## config.mk

```make
export PLATFORM = ihp-sg13g2
export DESIGN_NAME = mem_access_stage
export DESIGN_NICKNAME = d
export VERILOG_FILES = /design/src/rtl/mem_access_stage.sv
export SDC_FILE = /design/constraint.sdc
export NUM_CORES = 1
export LEC_CHECK = 0
export BUFFER_PORTS_ARGS = -buffer_cell sg13g2_buf_2
export CAP_MARGIN = 30
export CORE_MARGIN = 17
export CORE_UTILIZATION = 53
export CTS_BUF_LIST = sg13g2_buf_8
export CTS_CLUSTER_SIZE = 6
export DETAILED_ROUTE_END_ITERATION = 10
export GPL_TIMING_DRIVEN = 0
export HOLD_SLACK_MARGIN = 0.12
export PLACE_DENSITY = 0.89
export REMOVE_ABC_BUFFERS = 1
export SLEW_MARGIN = 20
export SYNTH_ARGS = -nofsm -noshare
export SYNTH_HDL_FRONTEND = slang
export SYNTH_SLANG_ARGS = --single-unit
```

## constraint.sdc

```tcl
create_clock -name clk -period 4.4 [get_ports clk]
set_input_delay 0.22 -clock clk [delete_from_list [all_inputs] [get_ports clk]]
set_output_delay 0.22 -clock clk [all_outputs]
set_load 0.01 [all_outputs]
```

## src/rtl/mem_access_stage.sv

```systemverilog
// rtl/mem_access_stage.sv - MEM pipeline stage with stalling, timed-out data-memory handshake.
module mem_access_stage #(
  parameter int data_width = 32,
  parameter int op_width   = 5,
  parameter int TIMEOUT    = 16
) (
  input  logic                  clk,
  input  logic                  reset,
  input  logic                  mem_rd_m,
  input  logic                  mem_wr_m,
  input  logic                  reg_wr_m,
  input  logic                  mem2reg_m,
  input  logic [op_width-1:0]   write_reg_m,
  input  logic [data_width-1:0] alu_result_m,
  input  logic [data_width-1:0] write_data_m,
  input  logic                  dmem_ack,
  input  logic [data_width-1:0] dmem_rdata,
  output logic                  dmem_req,
  output logic                  dmem_we,
  output logic [data_width-1:0] dmem_addr,
  output logic [data_width-1:0] dmem_wdata,
  output logic                  stall_m,
  output logic                  reg_wr_out,
  output logic                  mem2reg_out,
  output logic [op_width-1:0]   write_reg_out,
  output logic [data_width-1:0] alu_result_out,
  output logic [data_width-1:0] data,
  output logic                  bus_err
);

  typedef enum logic [1:0] {IDLE, ACCESS, DONE} state_t;

  localparam logic [7:0] LAST_COUNT = 8'(TIMEOUT - 1);

  state_t                state;
  logic [data_width-1:0] rdata_q;
  logic [7:0]            count;
  logic                  access;
  logic                  aligned;

  assign access  = mem_rd_m | mem_wr_m;
  assign aligned = (alu_result_m[1:0] == 2'b00);

  assign mem2reg_out    = mem2reg_m;
  assign write_reg_out  = write_reg_m;
  assign alu_result_out = alu_result_m;

  always_ff @(posedge clk or posedge reset) begin
    if (reset) begin
      state      <= IDLE;
      dmem_req   <= 1'b0;
      dmem_we    <= 1'b0;
      dmem_addr  <= '0;
      dmem_wdata <= '0;
      rdata_q    <= '0;
      count      <= '0;
      bus_err    <= 1'b0;
    end else begin
      case (state)
        IDLE: begin
          if (access) begin
            if (aligned) begin
              // mem_wr_m alone decides direction, so rd+wr together is a store
              dmem_req   <= 1'b1;
              dmem_we    <= mem_wr_m;
              dmem_addr  <= alu_result_m;
              dmem_wdata <= write_data_m;
              count      <= '0;
              state      <= ACCESS;
            end else begin
              rdata_q <= '0;
              bus_err <= 1'b1;
              state   <= DONE;
            end
          end
        end
        ACCESS: begin
          if (dmem_ack) begin
            rdata_q  <= dmem_we ? '0 : dmem_rdata;
            dmem_req <= 1'b0;
            state    <= DONE;
          end else if (count == LAST_COUNT) begin
            dmem_req <= 1'b0;
            rdata_q  <= '0;
            bus_err  <= 1'b1;
            state    <= DONE;
          end else begin
            count <= count + 8'd1;
          end
        end
        DONE:    state <= IDLE;
        default: state <= IDLE;
      endcase
    end
  end

  always_comb begin
    stall_m    = 1'b0;
    reg_wr_out = reg_wr_m;
    data       = '0;
    case (state)
      IDLE: begin
        if (access) begin
          stall_m    = 1'b1;
          reg_wr_out = 1'b0;
        end
      end
      ACCESS: begin
        stall_m    = 1'b1;
        reg_wr_out = 1'b0;
      end
      DONE:    data = rdata_q;
      default: ;
    endcase
  end

endmodule

```

# Yosys cells after proc, flatten, opt, wreduce, memory -nomap -nowiden

Index checks and enable logic that the tools add are counted.

Add/sub/neg operators: 1
Reductions and logical operators: 9
Equality and inequality tests: 10
Mux-type cells: 31
Bitwise gates (word level): 1

Operators with widths:

| kind                  | number |
|---|---|
| $mux W32              | 6 |
| $pmux W32 S2          | 1 |
| $mux W8               | 4 |
| $pmux W8 S2           | 1 |
| $ne A2 B2 Y1 const B  | 6 |
| $mux W1               | 10 |
| $reduce_and A5 Y1     | 2 |
| $add A8 B1 Y8 const B | 1 |
| $eq A8 B4 Y1 const B  | 1 |
| $mux W2               | 4 |
| $pmux W1 S2           | 4 |
| $reduce_and A4 Y1     | 2 |
| $logic_not A2 Y1      | 2 |
| $pmux W2 S2           | 1 |
| $ne A3 B3 Y1 const B  | 1 |
| $reduce_and A3 Y1     | 1 |
| $eq A2 B1 Y1 const B  | 1 |
| $eq A2 B2 Y1 const B  | 1 |
| $reduce_and A2 Y1     | 1 |
| $reduce_bool A2 Y1    | 1 |
| $or A1 B1 Y1          | 1 |

Output and inout bits: 139
Logic and storage cells: 60
Bits of input ports: 108
Register bits after elaboration: 109

# Depth between registers and ports, before layout

Gate-level depths: netlist of run 1.

Depth after elaboration: 4
Depth in mapped cells: 7
Mapped depth without buffers: 4

# Least setup slack after synthesis of run 1

No wires, ideal clock.

Kind: in2reg
Start: input alu_result_m[0]
End: register dmem_addr[18]
Arrival: 0.937 ns
Stages: 5
Slack: 3.341 ns
Library setup time: 0.122 ns
Cells stage by stage: or2_1 -> nor4_2 -> buf_2 -> buf_2 -> mux2_1

Word-level cells in the longest chain between the ends: 2

RTL lines:

| what                        | RTL line | text |
|---|---|---|
| from (decl)                 | 14       | `input logic [data_width-1:0] alu_result_m,` |
| $logic_not A2 Y1            | 42       | `assign aligned = (alu_result_m[1:0] == 2'b00);` |
| $reduce_and A3 Y1 (no line) | -        |  |
| to (signal assigned)        | 66       | `dmem_addr <= alu_result_m;` |
| to (decl)                   | 20       | `output logic [data_width-1:0] dmem_addr,` |

Every way passes these cells.
A chain may end at the register's enable or synchronous reset.

# Worst setup path after layout of run 1

Start: register state[1]
End: register dmem_wdata[14]

Word-level cells in the longest chain between the ends: 2

RTL lines:

| what                        | RTL line | text |
|---|---|---|
| from (decl)                 | 35       | `state_t state;` |
| from (signal assigned)      | 50       | `state <= IDLE;` |
| from (signal assigned)      | 69       | `state <= ACCESS;` |
| from (signal assigned)      | 73       | `state <= DONE;` |
| $logic_not A2 Y1            | 59       | `case (state)` |
| $reduce_and A3 Y1 (no line) | -        |  |
| to (signal assigned)        | 67       | `dmem_wdata <= write_data_m;` |
| to (decl)                   | 21       | `output logic [data_width-1:0] dmem_wdata,` |

Every way passes these cells.

==> impl_metrics.yaml, run 1 <==
placed_design:
  place_area_um2: 10780
  dp_hpwl_um: 16760
  gp_congestion: 0.5722
  dpl_worst_slack_ns: 2.626
  port_buffers: 234
  dpl.cell_count: 662
sta:
  rsz0062_at_grt: "no"
  finalMaxSlewViolations: 0
  drv_fanout: 1
  fin_skew_ns: 0.006555
  fin_ws_ns: 2.625
  timing.fmax_ghz: 0.5634
  hold_ws_ns: 0.1500
  final.min_clock_period_ns: 1.775
  fin_crit_sh: 0.4034
  max_slew.worst_pin.slew_ns: 0.3572
  hold_viol: 0
  slew_headroom: 0.8575
  setup_tns_ns: 0
  setup_viol: 0
power:
  power_mw: 3.416
  p_per_area_nw_per_um2: 304.6
  power.static_leakage_nw: 386.4
  worst_ir_drop_vdd_v: 0.001851
global_route:
  antenna_found_initial: 0
  grtUsageTotal: 0.1038
  grt_pass1_wl_um: 30640
  grt_pass1_vias: 4109
  overflow: 0
  grt_max_degree: 17
cells_and_area:
  mostFrequentLayoutCells: "buf_2 (234), dfrbpq_1 (109), mux2_1 (66)"
  final_area_um2: 11210
  layoutNonFillerInstCount: 683
  final_core_util: 0.7014
  diodes: 0
  drive_gt1_frac: 0.3777
  fin_nets: 790
  syn2layout_area_growth_pct: 27.42
  layout_commonest_cell: "buf_2"
  regArea_um2: 5340
  multiInputGateArea_um2: 2740
  n_fill_cell: 681
route:
  drc: 0
  drt-initial-drc-count: 221
  metal3_length_um: 9653
  viasPerCell: 5.719
  wl_metal4_um: 501
  drt_wl_total_um: 20740
  wl_per_cell_um: 30.36
  vias: 3906
  wl_metal2_um: 10500
  drt_first_pass_iters: 4
  antenna_left: 0
run_status:
  failed_checks: "max-fanout violations"
  status: "finished with violations"
floorplanning:
  rows: 33
  die_h_um: 162.9
  die_x_um: 162.9
  io_pins: 247
  dieArea_um2: 26520
  start_util: 0.5504
  core_area_um2: 15990
  tapCellCount: 0
synth:
  netlist_area_um2: 8800
  synth_comb_area_leader: "multiplexers"
  syn_inst: 436
  synth_area_per_cell_um2: 20.18
  ys_warn_count: 1
  yosysUniqueCellTypes: 28
  yosysSeqAreaShare: 0.6068
  ys_seq_elements: 109
  synth_xor_area_frac: 0
  synth.mux.area_fraction: 0.1361
  synth_simple_gate_area_frac: 0.1190
  synth_compound_area_frac: 0.05629
critical_path:
  worstSetupPathType: "register to register"
  cp-end-kind: "register"
  critPathMaxFanout: 8
  cp-start-kind: "register"
  cp.required_ns: 4.50
  cp.arrival_ns: 1.88
clock_network:
  numCtsBuffers: 17
  cts_buffer_depth: 2
  h-tree-depth: 4
  clock_latency_ns: 0.23
  cts.clk_slew.worst_paths_ns: 0.03
  cts_setup_buffers: 0
  clock-sinks: 109
  cts_tree: "done"
  clockRootBuffer: "buf_8"
min_path:
  hp-class: "input port to register"
run:
  max_cap_violations: 0
==> critical path: stages (launching register included) <==
cell	delay, ns
dfrbpq_1	0.17
buf_1	0.11
buf_1	0.18
nor4_2	0.27
buf_1	0.18
buf_1	0.23
buf_1	0.28
mux2_1	0.23
==> timing repair <==
action                                 in CTS  in global routing
resized for setup                           0                  0
endpoints found under the hold margin       0                  1
hold buffers                                0                  1
==> path summary, 6_finish.rpt <==
kind                           startpoint        endpoint  slack, ns  cells past startpoint
max in group asynchronous           reset  dmem_wdata[17]       3.45                      5
setup reg to reg                 state[1]  dmem_wdata[14]       2.63                      7
hold reg to reg              dmem_addr[1]    dmem_addr[1]       0.27                      1
setup / recovery                 state[1]  dmem_wdata[14]       2.63                      7
hold / removal             dmem_rdata[12]     rdata_q[12]       0.15                      3
min in group asynchronous           reset      rdata_q[6]       0.43                      3
==> where the power goes <==
part           switching (mW)  internal [mW]  total, mW
Sequential              0.130           1.87       2.00
Combinational           0.447          0.446      0.893
Clock                   0.234          0.284      0.518
==> cell usage after synthesis <==
library cell  count  area (um^2)
and3_1            4        50.80
a221oi_1          4        58.06
nand3_1           2        18.14
nor2b_2           2        25.40
a21o_1            4        50.80
buf_4             1        14.52
nand2b_1          2        18.14
buf_1            47        341.1
o21ai_1          35        317.5
nand2_2           1        10.89
inv_1            38        206.8
or2_1             2        18.14
nor3_1            2        18.14
and2_1           37        335.7
nand2_1          33        239.5
nand4_1           3        32.66
or3_1             2        25.40
a21oi_1           6        54.43
buf_2             7        63.50
nor2_1            9        65.32
nor4_1            2        21.77
nor4_2            3        65.32
mux2_1           66         1198
dfrbpq_1        109         5340
buf_8             4        94.35
and4_1            2        29.03
nor2b_1           8        72.58
a21oi_2           1        14.52
==> area by class of cell <==
cell class	instances	share of cell area
clock buffers	17	0.03576
clock inverters	3	0.001456
inverters	38	0.01845
multi-input cells	230	0.2443
flip-flops and latches	109	0.4762
repair buffers	286	0.2238
==> routing by layer <==
metal   share of wire  track usage  up-vias
Metal1              -            -     1976
Metal2           0.51       0.2568     1831
Metal3           0.47       0.1680       97
Metal4          0.024            0        2
Metal5         0.0038            0        -
==> sequential cells by signal (all words and copies together) (netlist names) <==
name and count:
bus_err 1, rdata_q 32, dmem_wdata 32, dmem_req 1
state 2, dmem_addr 32, dmem_we 1, count 8
==> cells by family after synthesis <==
logic type	after synthesis
flip-flops	109
AO/OA/AOI/OAI	50
AND/OR/NAND/NOR	114
buffers and inverters	97
multiplexers	66
(Power assumes the default switching activity.)
==> inputs of run 2 (changes only) <==
- ABC_AREA: default -> 1
- CORE_UTILIZATION: 53 -> 44
- PLACE_DENSITY: 0.89 -> 0.79
- clock period: 4.4 -> 1.5 ns (I/O delays scaled with it)
==> run 2 against run 1 <==
- the flow still finishes with violations (max-fanout violations)
- routed wire length increased by 14%
- utilization down 3.7 points
- via count rose by 8.8%
- critical endpoint is now dmem_addr[30]
- highest routed layer is now Metal4
==> impl_metrics.yaml, run 2 <==
cells_and_area:
  reg_top3: "dmem_addr x32, dmem_wdata x32, rdata_q x32"
  fin_nets: 889
  diodes: 0
  final_core_util: 0.6639
  mostFrequentLayoutCells: "buf_2 (237), nand2_1 (113), dfrbpq_1 (109)"
  n_fill_cell: 804
  regArea_um2: 5340
  syn2layout_area_growth_pct: 45.46
  layoutNonFillerInstCount: 782
  multiInputGateArea_um2: 2727
  layout_commonest_cell: "buf_2"
  drive_gt1_frac: 0.3529
synth:
  synth_simple_gate_area_frac: 0.1674
  yosysSeqAreaShare: 0.6134
  syn_inst: 441
  ys_warn_count: 1
  yosysUniqueCellTypes: 19
  synth_area_per_cell_um2: 19.74
  ys_seq_elements: 109
  synthTopCellsByArea: "dfrbpq_1 (61%), mux2_1 (13%), nand2_1 (9.4%)"
  synth_comb_area_leader: "simple AND/OR/NAND/NOR gates"
  synth.mux.area_fraction: 0.1313
  yosys.cell_count.top_type: "nand2_1"
  yosys.area.top_type: "dfrbpq_1"
  yosysTopAreaCellShare: 0.6134
  synth_xor_area_frac: 0.001667
  ys.flop_type: "dfrbpq_1"
  synth_common_cells: "nand2_1 (113), dfrbpq_1 (109), mux2_1 (63)"
  synth_compound_area_frac: 0.01292
  netlist_area_um2: 8705
critical_path:
  endpoint: "dmem_addr[30]"
  path_depth: 7
  worstSetupStartpoint: "state[1]"
  cp-start-kind: "register"
  regToRegSetupSlack_ns: 0.09
  worstSetupPathType: "register to register"
  worst-path-buf-inv: 3
  critPathMaxStageDelay_ns: 0.22
  path_common_cell: "buf_4"
  cp-end-kind: "register"
  critPathMaxFanout: 8
  cp_top_family: "buffers and inverters"
  r2r_start: "state[1]"
  cp.required_ns: 1.61
  rr_endpoint: "dmem_addr[30]"
  reg2reg_depth: 7
  slowest_stage: "dfrbpq_1"
  cp.arrival_ns: 1.52
  path_cells: "nor2_1, nand3_1, nor2_2, buf_4, buf_2, buf_4, mux2_1"
route:
  vias: 4249
  drt_first_pass_iters: 4
  drc: 0
  drt_wl_total_um: 23610
  wl_per_cell_um: 30.19
  viasPerCell: 5.434
  drt-initial-drc-count: 328
  antenna_left: 0
run_status:
  status: "finished with violations"
  failed_checks: "max-fanout violations"
sta:
  slew_headroom: 0.9015
  fin_skew_ns: 0.005385
  rsz0062_at_grt: "no"
  setup_tns_ns: 0
  timing.fmax_ghz: 0.7076
  drv_fanout: 1
  hold_ws_ns: 0.1500
  fin_crit_sh: 0.9421
  hold_viol: 0
  final.min_clock_period_ns: 1.413
  max_slew.worst_pin.slew_ns: 0.2469
  setup_viol: 0
  finalMaxSlewViolations: 0
placed_design:
  port_buffers: 234
  dp_hpwl_um: 16200
  gp_congestion: 0.6493
  dpl.cell_count: 665
clock_network:
  cts_buffer_depth: 2
  cts_tree: "done"
  h-tree-depth: 4
  clock_latency_ns: 0.23
  clock-sinks: 109
  cts.clk_slew.worst_paths_ns: 0.03
  clockRootBuffer: "buf_8"
  numCtsBuffers: 17
run:
  max_cap_violations: 0
power:
  worst_ir_drop_vdd_v: 0.006125
  power.static_leakage_nw: 530.3
  p_per_area_nw_per_um2: 796.6
min_path:
  hp-class: "input port to primary output"
global_route:
  grt_max_degree: 17
  grt_pass1_wl_um: 35090
  grt_pass1_vias: 4518
  grtUsageTotal: 0.1038
  overflow: 0
  antenna_found_initial: 0
floorplanning:
  die_h_um: 174.7
  die_x_um: 174.7
  tapCellCount: 0
  io_pins: 247
  rows: 36
  start_util: 0.4564
  dieArea_um2: 30510
  core_area_um2: 19070
## run 2: cell count changes in the layout (fill, tap and decap cells not counted), sizes merged, moves of 19 or more
cell	change
and2	-36
dlygate4sd3	+94
inv	-19
nand2	+88
nor2b	+26
o21ai	-33
## run 2: area by class of cell
cell class | count | share of cell area
Sequential cell | 109 | 0.4217
Timing Repair Buffer | 376 | 0.3215
Multi-Input combinational cell | 258 | 0.2154
Clock buffer | 17 | 0.03167
Inverter | 19 | 0.008454
Clock inverter | 3 | 0.001290
## run 2: routing by layer
| metal | track usage | vias up | wire length [um] |
|---|---|---|---|
| Metal1 | - | 2139 | - |
| Metal2 | 0.2626 | 1992 | 12560 |
| Metal3 | 0.1632 | 118 | 10400 |
| Metal4 | 0.001036 | 0 | 653 |
| Metal5 | 0 | - | 0 |
## run 2: logic make-up after synthesis
family | after synthesis
compound gates | 12
xor+xnor | 1
buf+inv | 74
flops | 109
mux | 63
simple gates | 182
## run 2: worst min-delay path by stage
stage                    start                 to  slack, ns  cells past startpoint
6_report             mem2reg_m        mem2reg_out       0.15                      0
4_1_cts              mem2reg_m        mem2reg_out       0.15                      0
3_5_place_dp         mem2reg_m        mem2reg_out       0.15                      0
2_1_floorplan  alu_result_m[0]  alu_result_out[0]       0.15                      0
5_1_grt              mem2reg_m        mem2reg_out       0.15                      0
3_3_place_gp         mem2reg_m        mem2reg_out       0.15                      0
## run 2: worst register-to-register path: stages (launching register included)
cell and delay [ns]:
dfrbpq_1 0.22, nor2_1 0.11, nand3_1 0.15, nor2_2 0.15
buf_4 0.16, buf_2 0.16, buf_4 0.16, mux2_1 0.18
## run 2: power breakdown
| group | internal, mW | switching, mW |
|---|---|---|
| clock network | 0.832 | 0.666 |
| registers | 5.45 | 0.420 |
| logic | 1.42 | 1.30 |
| total | 7.70 | 2.38 |
## run 2: repair_timing
action	in CTS	in global routing
pin swaps	0	1
endpoints found under the hold margin	95	0
resized for setup	8	9
hold buffers	95	0
setup endpoints to repair	32	32
setup buffers	0	2
## run 2: through the flow
stage | instance area (um^2) | setup slack [ns] | power [mW]
3_3_place_gp | 10300 | -1.298 | 8.238
4_1_cts | 12610 | 0.01493 | 9.999
5_1_grt | 12660 | 0.001249 | 10.51
3_5_place_dp | 10620 | -0.2221 | 8.356
2_1_floorplan | 8174 | -0.6548 | 7.057
6_report | 12660 | 0.08682 | 10.09
==> inputs of run 3 (changes only) <==
==> constraint.sdc (replaced) <==
create_clock -name clk -period 1.5 [get_ports clk]
set_input_delay 0.15 -clock clk [delete_from_list [all_inputs] [get_ports clk]]
set_output_delay 0.15 -clock clk [all_outputs]
set_load 0.01 [all_outputs]
==> run 3 against run 2 <==
- the run still ends with max-fanout violations unresolved
- final cell count shrank 0.26%
- via count is 1.4% lower
- cell area fell by 0.32%
==> impl_metrics.yaml, run 3 (synthesis results as in run 2) <==
cells_and_area:
  reg_top3: "dmem_addr x32, dmem_wdata x32, rdata_q x32"
  diodes: 0
  syn2layout_area_growth_pct: 45.00
  mostFrequentLayoutCells: "buf_2 (237), nand2_1 (113), dfrbpq_1 (109)"
  fin_nets: 887
  n_fill_cell: 806
  layout_commonest_cell: "buf_2"
  drive_gt1_frac: 0.3526
  final_core_util: 0.6618
sta:
  rsz0062_at_grt: "yes"
  fin_skew_ns: 0.004514
  setup_viol: 0
  hold_viol: 0
  final.min_clock_period_ns: 1.414
  slew_headroom: 0.9024
  fin_crit_sh: 0.9423
  finalMaxSlewViolations: 0
  timing.fmax_ghz: 0.7075
  max_slew.worst_pin.slew_ns: 0.2448
  hold_ws_ns: 0.1355
  drv_fanout: 1
clock_network:
  h-tree-depth: 4
  clockRootBuffer: "buf_8"
  cts_buffer_depth: 2
  numCtsBuffers: 17
  cts_tree: "done"
  cts.clk_slew.worst_paths_ns: 0.03
  clock-sinks: 109
  clock_latency_ns: 0.23
global_route:
  grt_pass1_wl_um: 34190
  antenna_found_initial: 0
  grtUsageTotal: 0.1010
  grt_pass1_vias: 4447
  overflow: 0
  grt_max_degree: 17
power:
  power.static_leakage_nw: 532.0
  p_per_area_nw_per_um2: 796.5
  worst_ir_drop_vdd_v: 0.005916
placed_design:
  gp_congestion: 0.6493
  dp_hpwl_um: 16200
  port_buffers: 234
run_status:
  status: "finished with violations"
  failed_checks: "max-fanout violations"
critical_path:
  endpoint: "dmem_addr[30]"
  critPathMaxFanout: 8
  rr_endpoint: "dmem_addr[30]"
  cp.required_ns: 1.61
  worstSetupStartpoint: "state[1]"
  cp-start-kind: "register"
  r2r_start: "state[1]"
  regToRegSetupSlack_ns: 0.09
  worstSetupPathType: "register to register"
  cp.arrival_ns: 1.53
  cp-end-kind: "register"
  reg2reg_depth: 7
floorplanning:
  core_area_um2: 19070
  die_x_um: 174.7
  dieArea_um2: 30510
  start_util: 0.4564
  die_h_um: 174.7
  rows: 36
  io_pins: 247
  tapCellCount: 0
route:
  viasPerCell: 5.373
  drt-initial-drc-count: 256
  wl_metal2_um: 12280
  drc: 0
  wl_metal4_um: 572
  vias: 4191
  drt_wl_total_um: 23340
  metal3_length_um: 10480
  antenna_left: 0
  wl_per_cell_um: 29.92
  drt_first_pass_iters: 7
min_path:
  hold_path.startpoint: "mem_wr_m"
  hp-class: "input port to register"
run:
  max_cap_violations: 0
run 3: power by group:
group | internal (mW) | switching (mW) | total [mW]
clock | 0.832 | 0.665 | 1.50
combinational | 1.42 | 1.30 | 2.71
sequential | 5.45 | 0.397 | 5.84
total | 7.70 | 2.36 | 10.1
run 3: metrics by stage:
stage | cell area, um^2 | setup slack [ns] | setup TNS (ns) | instances | total power, mW
6_report | 12620 | 0.08649 | 0 | 780 | 10.05
3_5_place_dp | 10620 | -0.2221 | -5.380 | 665 | 8.356
4_1_cts | 12560 | 0.01493 | 0 | 777 | 9.994
5_1_grt | 12620 | -0.01647 | -0.08350 | 780 | 10.47
3_3_place_gp | 10300 | -1.373 | -212.26 | 620 | 8.238
2_1_floorplan | 8174 | -0.7298 | -105.25 | 386 | 7.057
run 3: final cells by class:
| type | count | area [um^2] | share of cell area |
|---|---|---|---|
| clock inverters | 3 | 16.33 | 0.001294 |
| clock buffers | 17 | 401.0 | 0.03177 |
| repair buffers | 374 | 4032 | 0.3194 |
| multi-input cells | 258 | 2727 | 0.2160 |
| inverters | 19 | 107.1 | 0.008481 |
| flip-flops and latches | 109 | 5340 | 0.4230 |
run 3: critical path: stages (launching register included):
cell,delay (ns)
dfrbpq_1,0.22
nor2_1,0.11
nand3_1,0.15
nor2_2,0.15
buf_4,0.16
buf_2,0.16
buf_4,0.17
mux2_1,0.18
run 3: worst min-delay path by stage:
| stage | slack, ns | cells after the start | end |
|---|---|---|---|
| detailed placement | 0.27 | 1 | dmem_addr[1] |
| global placement | 0.27 | 1 | dmem_addr[0] |
| finish | 0.14 | 2 | dmem_we |
| floorplan | 0.25 | 2 | rdata_q[0] |
| global route | 0.13 | 2 | dmem_we |
| CTS | 0.13 | 2 | dmem_addr[30] |
run 3: timing repair:
action,in CTS,in global routing
endpoints found under the setup margin,32,32
hold endpoints to repair,92,1
hold buffers,92,1
setup buffers,0,2
cloned,0,0
gates resized for setup,8,7
pin swaps,0,1
run 3: layer usage:
metal,part of all wire,track usage,vias up
Metal1,-,-,2133
Metal2,0.53,0.2499,1959
Metal3,0.45,0.1632,97
Metal4,0.025,0.0008876,2
Metal5,0,0,-
